File: src/rtl/pfc_pkg.sv
// Shared types and constants for the pixel frame controller.
// Holds the sequencer state encoding, Bayer pattern and filter codes,
// and the output-counter width with its saturating increment helper.
package pfc_pkg;

  typedef enum logic [1:0] {
    IDLE  = 2'd0,
    FEED  = 2'd1,
    DRAIN = 2'd2,
    DONE  = 2'd3
  } pfc_state_t;

  // Bayer sensor patterns
  localparam logic [1:0] RGGB = 2'b00;
  localparam logic [1:0] GRBG = 2'b01;
  localparam logic [1:0] GBRG = 2'b10;
  localparam logic [1:0] BGGR = 2'b11;

  // Pipeline filter types
  localparam logic [1:0] FILT_NONE = 2'b00;
  localparam logic [1:0] BLUR      = 2'b01;
  localparam logic [1:0] SHARPEN   = 2'b10;
  localparam logic [1:0] EDGE_DET  = 2'b11;

  localparam int OUT_CNT_W = 16;

  // Increment that sticks at all-ones instead of wrapping
  function automatic logic [OUT_CNT_W-1:0] sat_inc(input logic [OUT_CNT_W-1:0] v);
    return (&v) ? v : v + OUT_CNT_W'(1);
  endfunction

endpackage

File: src/rtl/pfc_watchdog.sv
// Purpose: DRAIN idle watchdog, a loadable down-counter.
// Latency: expired rises on the (TIMEOUT-1)th enabled cycle after a reload, so the
// Backpressure: none; reload has priority over enable and restarts the count.
module pfc_watchdog #(
  parameter int TIMEOUT = 256
) (
  input  logic clk,
  input  logic reset,
  input  logic en,
  input  logic reload,
  output logic expired
);

  localparam int CW = $clog2(TIMEOUT + 1);
  // Loading TIMEOUT-1 makes the sequencer reach DONE exactly TIMEOUT cycles
  // after the last reload event (last pipeline output or DRAIN entry).
  localparam logic [CW-1:0] LOAD = CW'(TIMEOUT - 1);

  logic [CW-1:0] cnt;

  // Count down on idle cycles, restart on reload
  always_ff @(posedge clk) begin
    if (reset || reload) begin
      cnt <= LOAD;
    end else if (en && (cnt != '0)) begin
      cnt <= cnt - CW'(1);
    end
  end

  assign expired = en && (cnt <= CW'(1));

endmodule

File: src/rtl/pixel_frame_ctrl.sv
// Purpose: frame sequencer, reads one raster frame from a frame buffer into pixel_pipeline and counts outputs.
// Latency: read issued in cycle c appears as pipe_pixel_valid/pipe_raw_pixel in cycle c+2.
// Backpressure: pause stalls reads (address holds); optional DRAIN watchdog under PFC_WATCHDOG_EN.
module pixel_frame_ctrl
  import pfc_pkg::*;
#(
  parameter int IMG_W         = 64,
  parameter int IMG_H         = 64,
  parameter int ADDR_W        = 12,
  parameter int EXP_OUT       = IMG_W * IMG_H,
  parameter int DRAIN_TIMEOUT = 256
) (
  input  logic                 clk,
  input  logic                 reset,
  input  logic                 start,
  input  logic [1:0]           cfg_pattern,
  input  logic [1:0]           cfg_filter,
  input  logic                 pause,
  output logic                 mem_rd_en,
  output logic [ADDR_W-1:0]    mem_rd_addr,
  input  logic [7:0]           mem_rd_data,
  output logic [7:0]           pipe_raw_pixel,
  output logic                 pipe_pixel_valid,
  output logic [1:0]           pipe_sensor_pattern,
  output logic [1:0]           pipe_filter_type,
  input  logic                 pipe_out_valid,
  output logic                 busy,
  output logic                 done,
  output logic                 timeout_err,
  output logic [OUT_CNT_W-1:0] out_count
);

  localparam int NPIX = IMG_W * IMG_H;
  localparam logic [ADDR_W-1:0] LAST_ADDR = ADDR_W'(NPIX - 1);

  pfc_state_t state, state_next;
  logic                 rd_d1, rd_d2;
  logic                 to_flag;
  logic                 counting;
  logic                 accept;
  logic                 frame_done;
  logic                 wd_expired;
  logic [OUT_CNT_W-1:0] cnt_next;

  assign accept   = (state == IDLE) && start;
  assign counting = (state == FEED) || (state == DRAIN);
  assign cnt_next = (counting && pipe_out_valid) ? sat_inc(out_count) : out_count;
  // Completion counts the output arriving this cycle, so it beats a same-cycle watchdog expiry
  assign frame_done = !rd_d1 && !rd_d2 && (int'(cnt_next) >= EXP_OUT);

`ifdef PFC_WATCHDOG_EN
  pfc_watchdog #(
    .TIMEOUT (DRAIN_TIMEOUT)
  ) u_watchdog (
    .clk     (clk),
    .reset   (reset),
    .en      ((state == DRAIN) && !pipe_out_valid),
    .reload  ((state != DRAIN) || pipe_out_valid),
    .expired (wd_expired)
  );
`else
  // No watchdog: DRAIN waits for the full output count indefinitely
  assign wd_expired = 1'b0 & (DRAIN_TIMEOUT != 0);
`endif

  // State register
  always_ff @(posedge clk) begin
    if (reset) begin
      state <= IDLE;
    end else begin
      state <= state_next;
    end
  end

  // Next-state decode
  always_comb begin
    state_next = state;
    case (state)
      IDLE:    if (start) state_next = FEED;
      FEED:    if (!pause && (mem_rd_addr == LAST_ADDR)) state_next = DRAIN;
      DRAIN:   if (frame_done || wd_expired) state_next = DONE;
      DONE:    state_next = IDLE;
      default: state_next = IDLE;
    endcase
  end

  // State-decoded outputs; the read strobe follows pause combinationally
  always_comb begin
    mem_rd_en   = 1'b0;
    busy        = 1'b0;
    done        = 1'b0;
    timeout_err = 1'b0;
    case (state)
      FEED: begin
        busy      = 1'b1;
        mem_rd_en = !pause;
      end
      DRAIN: busy = 1'b1;
      DONE: begin
        done        = 1'b1;
        timeout_err = to_flag;
      end
      default: ;
    endcase
  end

  // Two-stage read-strobe delay and pixel capture matching the buffer's one-cycle read latency
  always_ff @(posedge clk) begin
    if (reset) begin
      rd_d1          <= 1'b0;
      rd_d2          <= 1'b0;
      pipe_raw_pixel <= '0;
    end else begin
      rd_d1 <= mem_rd_en;
      rd_d2 <= rd_d1;
      if (rd_d1) pipe_raw_pixel <= mem_rd_data;
    end
  end

  assign pipe_pixel_valid = rd_d2;

  // Frame context: address, configuration latch, output count and timeout flag
  always_ff @(posedge clk) begin
    if (reset) begin
      mem_rd_addr         <= '0;
      pipe_sensor_pattern <= '0;
      pipe_filter_type    <= '0;
      out_count           <= '0;
      to_flag             <= 1'b0;
    end else if (accept) begin
      mem_rd_addr         <= '0;
      pipe_sensor_pattern <= cfg_pattern;
      pipe_filter_type    <= cfg_filter;
      out_count           <= '0;
      to_flag             <= 1'b0;
    end else begin
      if (mem_rd_en) mem_rd_addr <= mem_rd_addr + ADDR_W'(1);
      out_count <= cnt_next;
      if ((state == DRAIN) && !frame_done && wd_expired) to_flag <= 1'b1;
    end
  end

endmodule

File: config.mk
export PLATFORM = asap7
export DESIGN_NAME = pixel_frame_ctrl
export DESIGN_NICKNAME = d
export VERILOG_FILES = /design/src/rtl/pfc_pkg.sv /design/src/rtl/pfc_watchdog.sv /design/src/rtl/pixel_frame_ctrl.sv
export SDC_FILE = /design/constraint.sdc
export NUM_CORES = 1
export LEC_CHECK = 0
export BUFFER_PORTS_ARGS = -buffer_cell BUFx2_ASAP7_75t_R
export CAP_MARGIN = 0
export CORE_ASPECT_RATIO = 0.9
export CORE_MARGIN = 2.5
export CORE_UTILIZATION = 39
export CORNER = BC
export CTS_BUF_LIST = BUFx8_ASAP7_75t_R
export DETAILED_ROUTE_END_ITERATION = 7
export HOLD_SLACK_MARGIN = 5.0
export PLACE_DENSITY = 0.63
export SETUP_SLACK_MARGIN = 40.0
export SYNTH_ARGS = -nofsm -noshare
export SYNTH_HDL_FRONTEND = slang
export SYNTH_HIERARCHICAL = 1
export SYNTH_MINIMUM_KEEP_SIZE = 0
export SYNTH_SLANG_ARGS = --single-unit
File: constraint.sdc
# times in ps, capacitances in fF
create_clock -name clk -period 250 [get_ports clk]
set_input_delay 50 -clock clk [delete_from_list [all_inputs] [get_ports clk]]
set_output_delay 50 -clock clk [all_outputs]
set_load 1 [all_outputs]
==> results of run 1 <==
==> routing by layer <==
layer / wire (um) / share of wire / vias to the layer above / global-route usage
M6: 0 / 0 / 0 / 0
M5: 43 / 0.068 / 0 / 0.0185
M7: 0 / 0 / - / 0
M1: - / - / 908 / -
M3: 267 / 0.42 / 112 / 0.0706
M4: 79 / 0.13 / 38 / 0.0298
M2: 239 / 0.38 / 1110 / 0.0823
==> registers in the layout, indices dropped and copies added, names as in the netlist <==
signal               count
mem_rd_addr             12
out_count               16
pipe_filter_type         2
pipe_pixel_valid         1
pipe_raw_pixel           8
pipe_sensor_pattern      2
rd_d1                    1
state                    2
==> worst max path at each step <==
stage                      endpoint  depth (start not counted)
finish                    mem_rd_en                          4
global route              mem_rd_en                          4
CTS                       mem_rd_en                          4
detailed placement    out_count[14]                          5
global placement      out_count[14]                          5
floorplan           mem_rd_addr[11]                          5
==> Yosys cell counts <==
| master | n |
|---|---|
| AND2x2_ASAP7_75t_R | 11 |
| AND2x4_ASAP7_75t_R | 1 |
| AND3x1_ASAP7_75t_R | 16 |
| AND4x1_ASAP7_75t_R | 3 |
| AND5x1_ASAP7_75t_R | 2 |
| AO21x1_ASAP7_75t_R | 6 |
| AOI21x1_ASAP7_75t_R | 3 |
| BUFx2_ASAP7_75t_R | 8 |
| BUFx4f_ASAP7_75t_R | 1 |
| DFFHQNx1_ASAP7_75t_R | 44 |
| INVx1_ASAP7_75t_R | 50 |
| NAND2x1_ASAP7_75t_R | 20 |
| NOR2x1_ASAP7_75t_R | 5 |
| NOR2x2_ASAP7_75t_R | 1 |
| NOR3x1_ASAP7_75t_R | 1 |
| OA211x2_ASAP7_75t_R | 16 |
| OA21x2_ASAP7_75t_R | 2 |
| OAI21x1_ASAP7_75t_R | 6 |
| OR2x2_ASAP7_75t_R | 3 |
| OR3x1_ASAP7_75t_R | 13 |
| OR4x1_ASAP7_75t_R | 9 |
| OR4x2_ASAP7_75t_R | 2 |
| OR5x1_ASAP7_75t_R | 4 |
| TIELOx1_ASAP7_75t_R | 1 |
| XNOR2x2_ASAP7_75t_R | 9 |
==> final cells by class <==
type	instances	share of cell area
Sequential cell	44	0.348
Tap cell	58	0.0458
Timing Repair Buffer	69	0.140
Clock buffer	6	0.0284
Inverter	50	0.0597
Clock inverter	2	0.00474
Multi-Input combinational cell	133	0.372
Tie cell	1	0.00119
==> stage by stage <==
| step | hold slack [ps] | setup slack (ps) | power [uW] | cells |
|---|---|---|---|---|
| floorplan | 38.8 | 41.1 | 369 | 237 |
| global placement | 41.1 | 29.5 | 391 | 348 |
| detailed placement | 41.2 | 26.8 | 392 | 348 |
| CTS | 22.3 | 39.6 | 603 | 360 |
| global route | 20.4 | 39.8 | 619 | 363 |
| finish | 20.3 | 43.9 | 601 | 363 |
==> cells by family after synthesis <==
kind of cell	Yosys count
AND/OR/NAND/NOR	91
buffers and inverters	59
flip-flops	44
AO/OA/AOI/OAI	33
XOR/XNOR	9
other	1
==> report_power, final <==
group	internal, uW	total, uW	switching [uW]
sequential	284	296	11.3
combinational	48.7	94.3	45.6
clock	114	211	97.7
total	447	601	155
==> critical path: stages, from the launching register on <==
cell,delay [ps]
DFFHQNx2_ASAP7_75t_R,49
INVx2_ASAP7_75t_R,10
OR3x2_ASAP7_75t_R,30
INVx1_ASAP7_75t_R,12
BUFx2_ASAP7_75t_R,16
==> placed cells by master (no fill, tap or decap), types with 2 or more instances in the layout <==
master,Yosys,layout
AO21x1_ASAP7_75t_R,6,6
NOR2x1_ASAP7_75t_R,5,4
OA21x2_ASAP7_75t_R,2,2
OR4x1_ASAP7_75t_R,9,9
DFFHQNx1_ASAP7_75t_R,44,42
AND5x1_ASAP7_75t_R,2,2
AND2x2_ASAP7_75t_R,11,11
DFFHQNx2_ASAP7_75t_R,0,2
AND4x1_ASAP7_75t_R,3,3
NOR2x2_ASAP7_75t_R,1,2
BUFx8_ASAP7_75t_R,0,6
OA211x2_ASAP7_75t_R,16,16
NAND2x1_ASAP7_75t_R,20,20
OAI21x1_ASAP7_75t_R,6,6
INVx4_ASAP7_75t_R,0,2
BUFx3_ASAP7_75t_R,0,9
OR2x2_ASAP7_75t_R,3,3
INVx1_ASAP7_75t_R,50,49
AND3x1_ASAP7_75t_R,16,16
AOI21x1_ASAP7_75t_R,3,3
XNOR2x2_ASAP7_75t_R,9,9
OR5x1_ASAP7_75t_R,4,4
OR4x2_ASAP7_75t_R,2,2
BUFx2_ASAP7_75t_R,8,60
OR3x1_ASAP7_75t_R,13,12
==> timing repair <==
action                                  4_1_cts  5_1_grt
gates resized for setup                       2        3
cloned                                        0        0
pin swaps                                     0        1
endpoints found under the hold margin         0        0
endpoints found under the setup margin        5        3
setup buffers                                 4        3
==> run summary, run 1 <==
The terminating pin of the worst hold path is pipe_pixel_valid. The maximum net fanout on the critical path came out at 4. STA classifies the critical path startpoint as a register. The total via count after detailed routing is 2168. At the end of the flow, the number of nets in the layout was approximately 320. The TritonCTS buffer count is 5.

The total non-filler cell area in the finished layout came out at approximately 37 um^2. The area after detailed placement is around 35 um^2. The maximum clock rate came out at just under 5000 MHz. The residual DRC count came out at 0. The core box area is 71.0 um^2. Port buffering added 60 buffers.

The share of synthesized area in the top cell type comes to 0.436. Of the total synthesized cell area, the portion taken by full adders, half adders and majority gates is 0. The clock transition at the register clock pins on the worst setup and hold paths after CTS came out at between 15 and 20 ps.

The number of cells on the worst reg-to-reg path is 5. The post-route fraction of the period consumed by the critical path is 0.824. The footprint of the flip-flops and latches came out at around 13 um^2.

The I/O pin total is 62. The worst clock skew came out at 3.37 ps. The total grt overflow is 0.

The number of storage elements in the synthesis netlist came out at 44. The mapped netlist covers ~29 um^2. The routed design has 629 um of wire. The via count normalized by instance count is around 6. After detailed routing, the average wire length per cell comes to about 1.7 um. The xor and xnor fraction of the mapped netlist area is 0.0491. The multi-input combinational cell area came out at ~14 um^2.

The root buffer cell is BUFx8_ASAP7_75t_R. By area, the combinational part of the netlist is dominated by simple AND/OR/NAND/NOR gates. The first detailed-routing pass took 3 iterations.

The proportion of layout cells with a drive suffix above 1 is 0.416. The H-tree depth came out at 2. The reported max-cap violation count is 0. In this run the most critical hold path is launched from reset. In this run, distinct cell masters in the synthesized netlist total 25. The critical path starts at state[1]. The arrival time at the worst endpoint is approximately 160 ps. TritonCTS built the clock tree.

Summed over all failing endpoints, the final setup total negative slack is 0 ps. At the pin with the least slew margin, the transition time is about 110 ps. The largest total area in the synthesized netlist belongs to DFFHQNx1_ASAP7_75t_R. The via count of the first global-routing pass is 1977. The synthesized-area fraction occupied by ao, oa, aoi and oai cells is 0.124.

After technology mapping, the gate count stands at between 200 and 250. Setup repair after global routing could not meet its margin everywhere. The number of synthesis warnings is 32. The final max-slew violation count came to 0. The antenna cell count came out at 0. After synthesis, the cell types taking the most area are DFFHQNx1_ASAP7_75t_R (44%), INVx1_ASAP7_75t_R (7.4%), OA211x2_ASAP7_75t_R (6.3%), NAND2x1_ASAP7_75t_R (5.9%), XNOR2x2_ASAP7_75t_R (4.9%). Counting instances, the worst hold path has a depth of 2. The global router's overall resource usage is 0.0406. The hold violation total from the final report is 0. The worst setup path is of the reg -> out kind. The power per cell area came out at 16300 mW/mm^2. In this run the critical register-to-register path is captured at out_count[14]. The required time at the endpoint of the critical path came out at 200 ps. The clock passes through at most 2 buffers. The pin count of the biggest net entering global routing is 29.

The minimum clock period after layout is 206 ps. The worst-case register-to-register setup slack is about 47 ps. The count of final setup violators came out at 0. In this run the worst hold path is classified as in -> reg. The area growth from synthesis to layout is 25.5%. The latest clock arrival within the worst-skew pair is around 38 ps. The area of the die is roughly 190 um^2. At the end of routability-driven placement, the weighted congestion stood at ~0.52. The first-pass GRT wire length came out at a little under 1000 um. The worst ir drop on vdd came out at around 5500 uV. The number of nets still failing antenna checks after routing is 0. The number of hold-repair buffers added at the cts stage came out at 0. The fill cell total of the finished layout is roughly 430. The sink count of the clock tree came out at 44. The end-of-flow core utilization is 0.519. The standby leakage power is about 0.023 uW. The initial core utilization came out at 0.414. In this run the critical register-to-register path is launched from state[0]. The placement row count is 29. Averaged over all synthesized cells, the footprint is between 0.1 and 0.15 um^2. In this run the tightest slew margin relative to its limit is 0.650. The category of the worst setup path capture point is a primary output. From bottom edge to top edge, the die measures about 13 um. Of the total synthesized cell area, the portion taken by AND, OR, NAND and NOR gates is 0.291. When the netlist entered floorplanning its net count stood at 254.

Of the synthesized area, sequential elements account for 0.436. In this run, the number of DRC markers left after iteration 0 of detailed routing was 44. The die width came out at around 14 um. The flow ran to the end, and the final reports show no timing, DRC or antenna violations.

The estimated wirelength of the detail-placed design is 501 um.
Note: power is estimated with default switching activity, not from simulation.
==> run 2, diff against run 1 <==
--- a/config.mk
+++ b/config.mk
@@ -14,7 +14,7 @@
 export CTS_BUF_LIST = BUFx8_ASAP7_75t_R
 export DETAILED_ROUTE_END_ITERATION = 7
 export HOLD_SLACK_MARGIN = 5.0
-export PLACE_DENSITY = 0.63
+export PLACE_DENSITY = 0.66
 export SETUP_SLACK_MARGIN = 40.0
 export SYNTH_ARGS = -nofsm -noshare
 export SYNTH_HDL_FRONTEND = slang
==> constraint.sdc (replaced) <==
# times in ps, capacitances in fF
create_clock -name clk -period 170 [get_ports clk]
set_input_delay 34 -clock clk [delete_from_list [all_inputs] [get_ports clk]]
set_output_delay 34 -clock clk [all_outputs]
set_load 1 [all_outputs]
==> run 2 against run 1 <==
The flow now finishes with violations (negative setup slack). Sequential power grew 44%. Power grew 69%. Non-clock buffer count grew 105. Utilization grew 17 points. Critical endpoint unchanged. Highest routed layer unchanged.
==> run summary, run 2 (synthesis results as in run 1) <==
The power per cell area came to 20600 mW/mm^2 (+26%). The final max-slew violation count came out at 0 (unchanged). The proportion of layout cells with a drive suffix above 1 is 0.641 (+0.225). The largest register by flop count is out_count. The worst setup path is captured at a primary output.

The standby leakage power is 0.0424 uW (+81%). The worst path in the final design needs a cycle of about 200 ps, including I/O delays and setup. The worst clock skew came out at 1.81 ps (-1.56 ps). The total internal power is 744 uW (+67%). The first-pass GRT wire length is 1190 um (+21%). The worst register-to-register path begins at out_count[3].

The peak per-stage delay on the critical path was 44 ps (-5 ps). The flip-flop count of the largest register, all copies and words added was 16 (unchanged). The worst-case setup margin in the final layout came out at -30.5 ps (-74.4 ps). The worst-margin pin slew is 40.8 ps (-71.3 ps). The family with the most delay on the worst path is buffers and inverters. The number of hold-repair buffers added at the cts stage came out at 0 (unchanged). Walking the worst path, the cells encountered are BUFx3 > INVx2 > BUFx3 > OR3x1 > INVx2 > BUFx3. The per-cell routed wire length came to 1.70 um (-2.0%). The critical path is of the reg -> out type. The count of buffers inserted at the top-level ports came out at 60 (unchanged).

The clock transition at the register clock pins on the worst setup and hold paths after CTS was 14 ps (-2 ps). The footprint of the flip-flops and latches is 12.9 um^2 (+0.11%). The switching power share of the total came out at 0.266 (+0.00857). The combinational power share came out at 0.284 (+0.127).

The arrival time at the worst endpoint is 167 ps (+10 ps). The H-tree depth is 2 (unchanged). The final reports fail on negative setup slack. The multi-input combinational cell area came out at 14.1 um^2 (+3.1%).

The via count normalized by instance count came to 5.69 (-4.7%). TritonCTS built the clock tree. The dominant cell type by count on the critical path is BUFx3_ASAP7_75t_R. The M3 routed wirelength came out at 358 um (+34%). The die width was 14.2 um (unchanged).

The I/O pin total is 62 (unchanged). The maximum clock rate is 4990 MHz. The reported max-cap violation count is 0 (unchanged). The slowest stage of the critical path is the DFFHQNx2_ASAP7_75t_R cell. The number of iterations in the first detailed-routing pass is 4 (+1).

The residual DRC count is 0 (unchanged). The buffer depth of the longest clock path came out at 2 (unchanged). The antenna cell count came out at 0 (unchanged). The height of the die is 13.2 um (unchanged).

The count of final setup violators was 35 (+35). The initial core utilization is 0.414 (unchanged). The final wirelength is 795 um (+26%). The estimated wirelength of the detail-placed design came to 561 um (+12%). The critical path starts at state[1]. The area growth from synthesis to layout came out at 67.4%.

The worst ir drop on vdd is 7420 uV (+35%). The area of the die came to 187 um^2 (unchanged). The total via count after detailed routing is 2663 (+23%).

The pin count of the biggest net entering global routing is 19 (-34%). The largest registers in the layout are out_count x16, mem_rd_addr x12, pipe_raw_pixel x8. The top cell types in the final layout, fill and taps aside, are BUFx3_ASAP7_75t_R (131), DFFHQNx1_ASAP7_75t_R (41), BUFx6f_ASAP7_75t_R (25), INVx1_ASAP7_75t_R (23), INVx2_ASAP7_75t_R (23). In this run the most critical hold path is launched from reset. The power share of the sequential group came to 0.421 (-0.071). The fill cell total of the finished layout came out at 347 (-19%).

The number of nets still failing antenna checks after routing came to 0 (unchanged). The flow ran to the end, but the final reports show violations. The net switching component of the power came out at 269 uW (+74%).

Setup repair after global routing could not meet its margin everywhere. The routability congestion estimate is 0.550 (+6.5%). The maximum net fanout on the critical path was 3 (-1). The amount of wire on M4 after detailed routing was 93 um (+18%). The worst relative slew slack is 0.872 (+0.223).

The initial DRC count is 46 (+4.5%). The total grt overflow was 0 (unchanged). The via count of the first global-routing pass came out at 2446 (+24%). The worst hold path class is in -> reg. The library cell used most frequently in the layout, excluding fill and tap cells, is BUFx3_ASAP7_75t_R. The post-route setup TNS came out at -502 ps (-502 ps). The end-of-flow core utilization is 0.693 (+0.173). The sink count of the clock tree came out at 44 (unchanged). The required time at the endpoint of the critical path is 136 ps (-64 ps). The net count of the finished layout was 426 (+33%). The core box area was 71.0 um^2 (unchanged). The root buffer cell is BUFx8_ASAP7_75t_R. The power share of the clock group came out at 0.295 (-0.057).

The global router's overall resource usage came to 0.0489 (+0.00826). The latest clock arrival within the worst-skew pair was 37 ps (about the same). The sum of routed wire segments on M2 is 318 um (+33%). The buffer and inverter count on the worst path is 5 (+2). The placement row count came to 29 (unchanged).

The TritonCTS buffer count is 5 (unchanged). The worst slack at placement came to -28.2 ps (-55.0 ps). The post-route fraction of the period consumed by the critical path came out at 1.18.

The hold violation total from the final report came out at 0 (unchanged). The worst setup path is launched from a register.
-- run 2: what timing repair did --
item                       CTS  global route
pin swaps                   21            13
setup buffers               44            22
gates resized for setup     94            21
cloned                       0             2
setup endpoints to repair   79            79
-- run 2: power by group through the flow --
stage	Sequential (uW)	Clock (uW)	Combinational [uW]
after floorplan	442	0	107
after global placement	442	0	169
after detailed placement	442	0	170
after CTS	427	300	227
after global routing	427	312	300
final	426	299	288
-- run 2: cell type report --
type | count | share of cell area
clock buffer | 5 | 0.0178
clock inverter | 3 | 0.00563
inverter | 50 | 0.0542
multi-input combinational | 133 | 0.287
sequential | 44 | 0.262
tap | 58 | 0.0344
tie | 1 | 0.000889
timing repair buffer | 174 | 0.338
-- run 2: metal layers --
layer  up-vias  share of wire  global-route usage
M1        1118              -                   -
M2        1388           0.40               0.108
M4          29           0.12              0.0288
M7           -              0                   0
M6           0              0                   0
M3         128           0.45              0.0898
M5           0          0.030              0.0132
-- run 2: final timing paths --
path	end	slack [ps]	depth (start not counted)
hold / removal	pipe_pixel_valid	8	2
setup reg to reg	out_count[14]	-28	5
setup / recovery	mem_rd_en	-31	6
hold reg to reg	out_count[4]	57	2
-- run 2: worst register-to-register path, stage delays in order, from the launching register on --
cell and delay (ps):
DFFHQNx1_ASAP7_75t_R 38, OR5x1_ASAP7_75t_R 38, OR4x2_ASAP7_75t_R 39, OR5x1_ASAP7_75t_R 38, OR2x2_ASAP7_75t_R 22, OA211x2_ASAP7_75t_R 22
-- run 2: stage by stage --
step,hold slack (ps),instance area (um^2),cells,power [uW]
after floorplan,29.2,29.7,237,549
after global placement,46.6,39.2,392,611
after detailed placement,47.2,39.2,392,612
after CTS,6.40,46.4,444,953
after global routing,7.69,49.2,468,1040
final,8.13,49.2,468,1010
==> run 3, diff against run 2 <==
--- a/config.mk
+++ b/config.mk
@@ -13,6 +13,7 @@
 export CORNER = BC
 export CTS_BUF_LIST = BUFx8_ASAP7_75t_R
 export DETAILED_ROUTE_END_ITERATION = 7
+export GPL_ROUTABILITY_DRIVEN = 0
 export HOLD_SLACK_MARGIN = 5.0
 export PLACE_DENSITY = 0.66
 export SETUP_SLACK_MARGIN = 40.0
==> constraint.sdc (replaced) <==
# times in ps, capacitances in fF
create_clock -name clk -period 170 [get_ports clk]
set_input_delay 34 -clock clk [delete_from_list [all_inputs] [get_ports clk]]
set_output_delay 34 -clock clk [all_outputs]
set_load 2 [all_outputs]
==> run 3 against run 2 <==
The flow still finishes with violations (negative setup slack). Routed wire length shrank 0.38%. Maximum frequency rose by 0.83%. Largest cell class unchanged. Combinational power shrank 8.0%. Die area stayed put. Highest routed layer unchanged.
==> run summary, run 3 (synthesis results as in run 1) <==
The flow ran to the end, but the final reports show violations. The worst clock skew came out at 2.15 ps (+0.338 ps). The final standard cell count with taps included and fillers excluded came out at 461 (-1.5%). The core box area is 71.0 um^2 (unchanged). The number of iterations in the first detailed-routing pass came to 4 (unchanged). The power share of the clock group was 0.310 (+0.015). The amount of wire on M4 after detailed routing is 100 um (+7.5%).

The worst hold path belongs to the class in -> reg. The arrival time at the worst endpoint is 165 ps (-2 ps). The clock tree from TritonCTS is built. The worst hold margin came out at 9.23 ps (+1.10 ps).

The latest clock arrival within the worst-skew pair is 37 ps (about the same). The total instance count after detailed placement was 393 (+0.26%). The worst ir drop on vdd came out at 7480 uV (+0.80%). The total via count after detailed routing is 2574 (-3.3%). The net switching component of the power is 259 uW (-4.0%).

The I/O pin total is 62 (unchanged). The area growth from synthesis to layout is 66.6%. The net count of the finished layout is 419 (-1.6%).

The count of final setup violators is 34 (-2.9%). The worst-margin pin slew came out at 41.7 ps (+0.896 ps). The maximum net fanout on the critical path is 3 (unchanged). The area after detailed placement came out at 39.5 um^2 (+0.59%). The power share of the sequential group is 0.426 (+0.005).

The worst relative slew slack is 0.870 (-0.00280). STA classifies the critical path endpoint as a primary output. The per-cell routed wire length is 1.72 um (+1.1%). The worst setup path is launched from a register. The clock transition at the register clock pins on the worst setup and hold paths after CTS came to 14 ps (about the same). The first-pass GRT wire length is 1220 um (+2.5%). The height of the die is 13.2 um (unchanged). The proportion of layout cells with a drive suffix above 1 is 0.635 (-0.00623). The placement row count came out at 29 (unchanged).

The worst slack at placement is -28.2 ps (+0.0343 ps). The residual DRC count was 0 (unchanged). The minimum clock period after layout is 199 ps (-1.65 ps). The root buffer cell chosen for the clock tree is BUFx8_ASAP7_75t_R. The global router's overall resource usage is 0.0500 (+0.00109).

The fill cell total of the finished layout came to 365 (+5.2%). The worst-case register-to-register setup slack came out at -25 ps (+3 ps). The sum of routed wire segments on M2 is 313 um (-1.6%).

The sink count of the clock tree came to 44 (unchanged). The total non-filler cell area in the finished layout is 49.0 um^2 (-0.47%). The largest register by flop count is out_count. The area of the die came out at 187 um^2 (unchanged).

The flip-flop count of the largest register, all copies and words added came to 16 (unchanged). The power per cell area came to 20400 mW/mm^2 (-0.76%). The number of cells on the worst reg-to-reg path came to 5 (unchanged). The total grt overflow was 0 (unchanged).

The leading cell type in the layout, fill and taps excluded is BUFx3_ASAP7_75t_R. The via count of the first global-routing pass is 2564 (+4.8%). The required time at the endpoint of the critical path was 136 ps (about the same).

The standby leakage power is 0.0427 uW (+0.81%). The number of nets still failing antenna checks after routing came out at 0 (unchanged). The post-route fraction of the period consumed by the critical path came out at 1.17 (-0.00971). The library cells used most frequently in the layout, excluding fill and tap cells, are BUFx3_ASAP7_75t_R (113), DFFHQNx1_ASAP7_75t_R (41), BUFx6f_ASAP7_75t_R (38), INVx1_ASAP7_75t_R (23), INVx2_ASAP7_75t_R (22). The TritonCTS buffer count is 5 (unchanged). The die width is 14.2 um (unchanged). The total internal power came out at 743 uW (-0.24%). The final max-slew violation count is 0 (unchanged). The post-route setup TNS is -325 ps (+177 ps).

The via count normalized by instance count is 5.58 (-1.9%). The combinational power share came to 0.264 (-0.020). The final wirelength came out at 792 um (-0.38%). Setup repair after global routing could not meet its margin everywhere. The final reports fail on negative setup slack.

The critical path is of the reg -> out type. The count of buffers inserted at the top-level ports was 60 (unchanged). The H-tree depth is 2 (unchanged). The switching power share of the total came to 0.258 (-0.00738). The buffer depth of the longest clock path was 2 (unchanged). The estimated wirelength of the detail-placed design came out at 562 um (+0.23%). The antenna cell count came out at 0 (unchanged). The maximum clock rate is 5030 MHz (+0.83%). The reported max-cap violation count was 0 (unchanged). The cell count of the worst hold path came out at 2 (unchanged). The pin count of the biggest net entering global routing came out at 19 (unchanged). The number of hold-repair buffers added at the cts stage is 0 (unchanged). The M3 routed wirelength came out at 352 um (-1.7%). The worst-case setup margin in the final layout was -28.8 ps (+1.65 ps). The hold violation total from the final report came out at 0 (unchanged). The initial DRC count is 53 (+15%). The largest registers in the layout are out_count x16, mem_rd_addr x12, pipe_raw_pixel x8. The initial core utilization is 0.414 (unchanged).
run 3: cell count changes in the layout (fill, tap and decap cells not counted), moves of 2 or more:
cell	delta
BUFx3_ASAP7_75t_R	-18
BUFx6f_ASAP7_75t_R	+13
INVx3_ASAP7_75t_R	+2
INVx4_ASAP7_75t_R	-2
OR3x1_ASAP7_75t_R	-2
OR3x2_ASAP7_75t_R	+2
run 3: area by class of cell:
cell class	count	area [um^2]	area share
Clock inverter	2	0.175	0.00357
Timing Repair Buffer	167	16.6	0.339
Tap cell	58	1.69	0.0345
Inverter	50	2.68	0.0548
Tie cell	1	0.0437	0.000893
Multi-Input combinational cell	133	13.9	0.283
Sequential cell	44	12.9	0.263
Clock buffer	6	1.05	0.0214
run 3: critical path, cell delays in order (launching register included):
cell and delay [ps]:
DFFHQNx2_ASAP7_75t_R 44, BUFx3_ASAP7_75t_R 16, INVx2_ASAP7_75t_R 6, BUFx6f_ASAP7_75t_R 12, OR3x2_ASAP7_75t_R 26, INVx2_ASAP7_75t_R 10
BUFx6f_ASAP7_75t_R 13
run 3: power groups by stage:
stage,sequential (uW),combinational (uW),clock [uW]
2_1_floorplan,442,114,0
3_3_place_gp,442,177,0
3_5_place_dp,443,178,0
4_1_cts,427,249,312
5_1_grt,427,276,323
6_report,427,265,310
run 3: final timing paths:
path                      from                to
setup / recovery      state[1]         mem_rd_en
hold / removal           reset  pipe_pixel_valid
setup reg to reg  out_count[4]     out_count[14]
hold reg to reg   out_count[6]      out_count[7]
run 3: metrics by stage:
stage          utilization  total power (uW)
6_report             0.690              1000
2_1_floorplan            -               556
5_1_grt              0.690              1030
3_3_place_gp         0.556               619
3_5_place_dp         0.556               620
4_1_cts              0.663               987
run 3: layer usage:
layer / up-vias / part of all wire / track usage
M4: 28 / 0.13 / 0.0337
M5: 0 / 0.033 / 0.0121
M1: 1104 / - / -
M6: 0 / 0 / 0
M7: - / 0 / 0
M3: 110 / 0.44 / 0.0923
M2: 1332 / 0.40 / 0.107
run 3: timing repair:
action,in CTS,in global routing
gates resized for setup,105,16
gates cloned,1,0
setup buffers,46,13
endpoints found under the setup margin,79,79
pin swaps,29,6
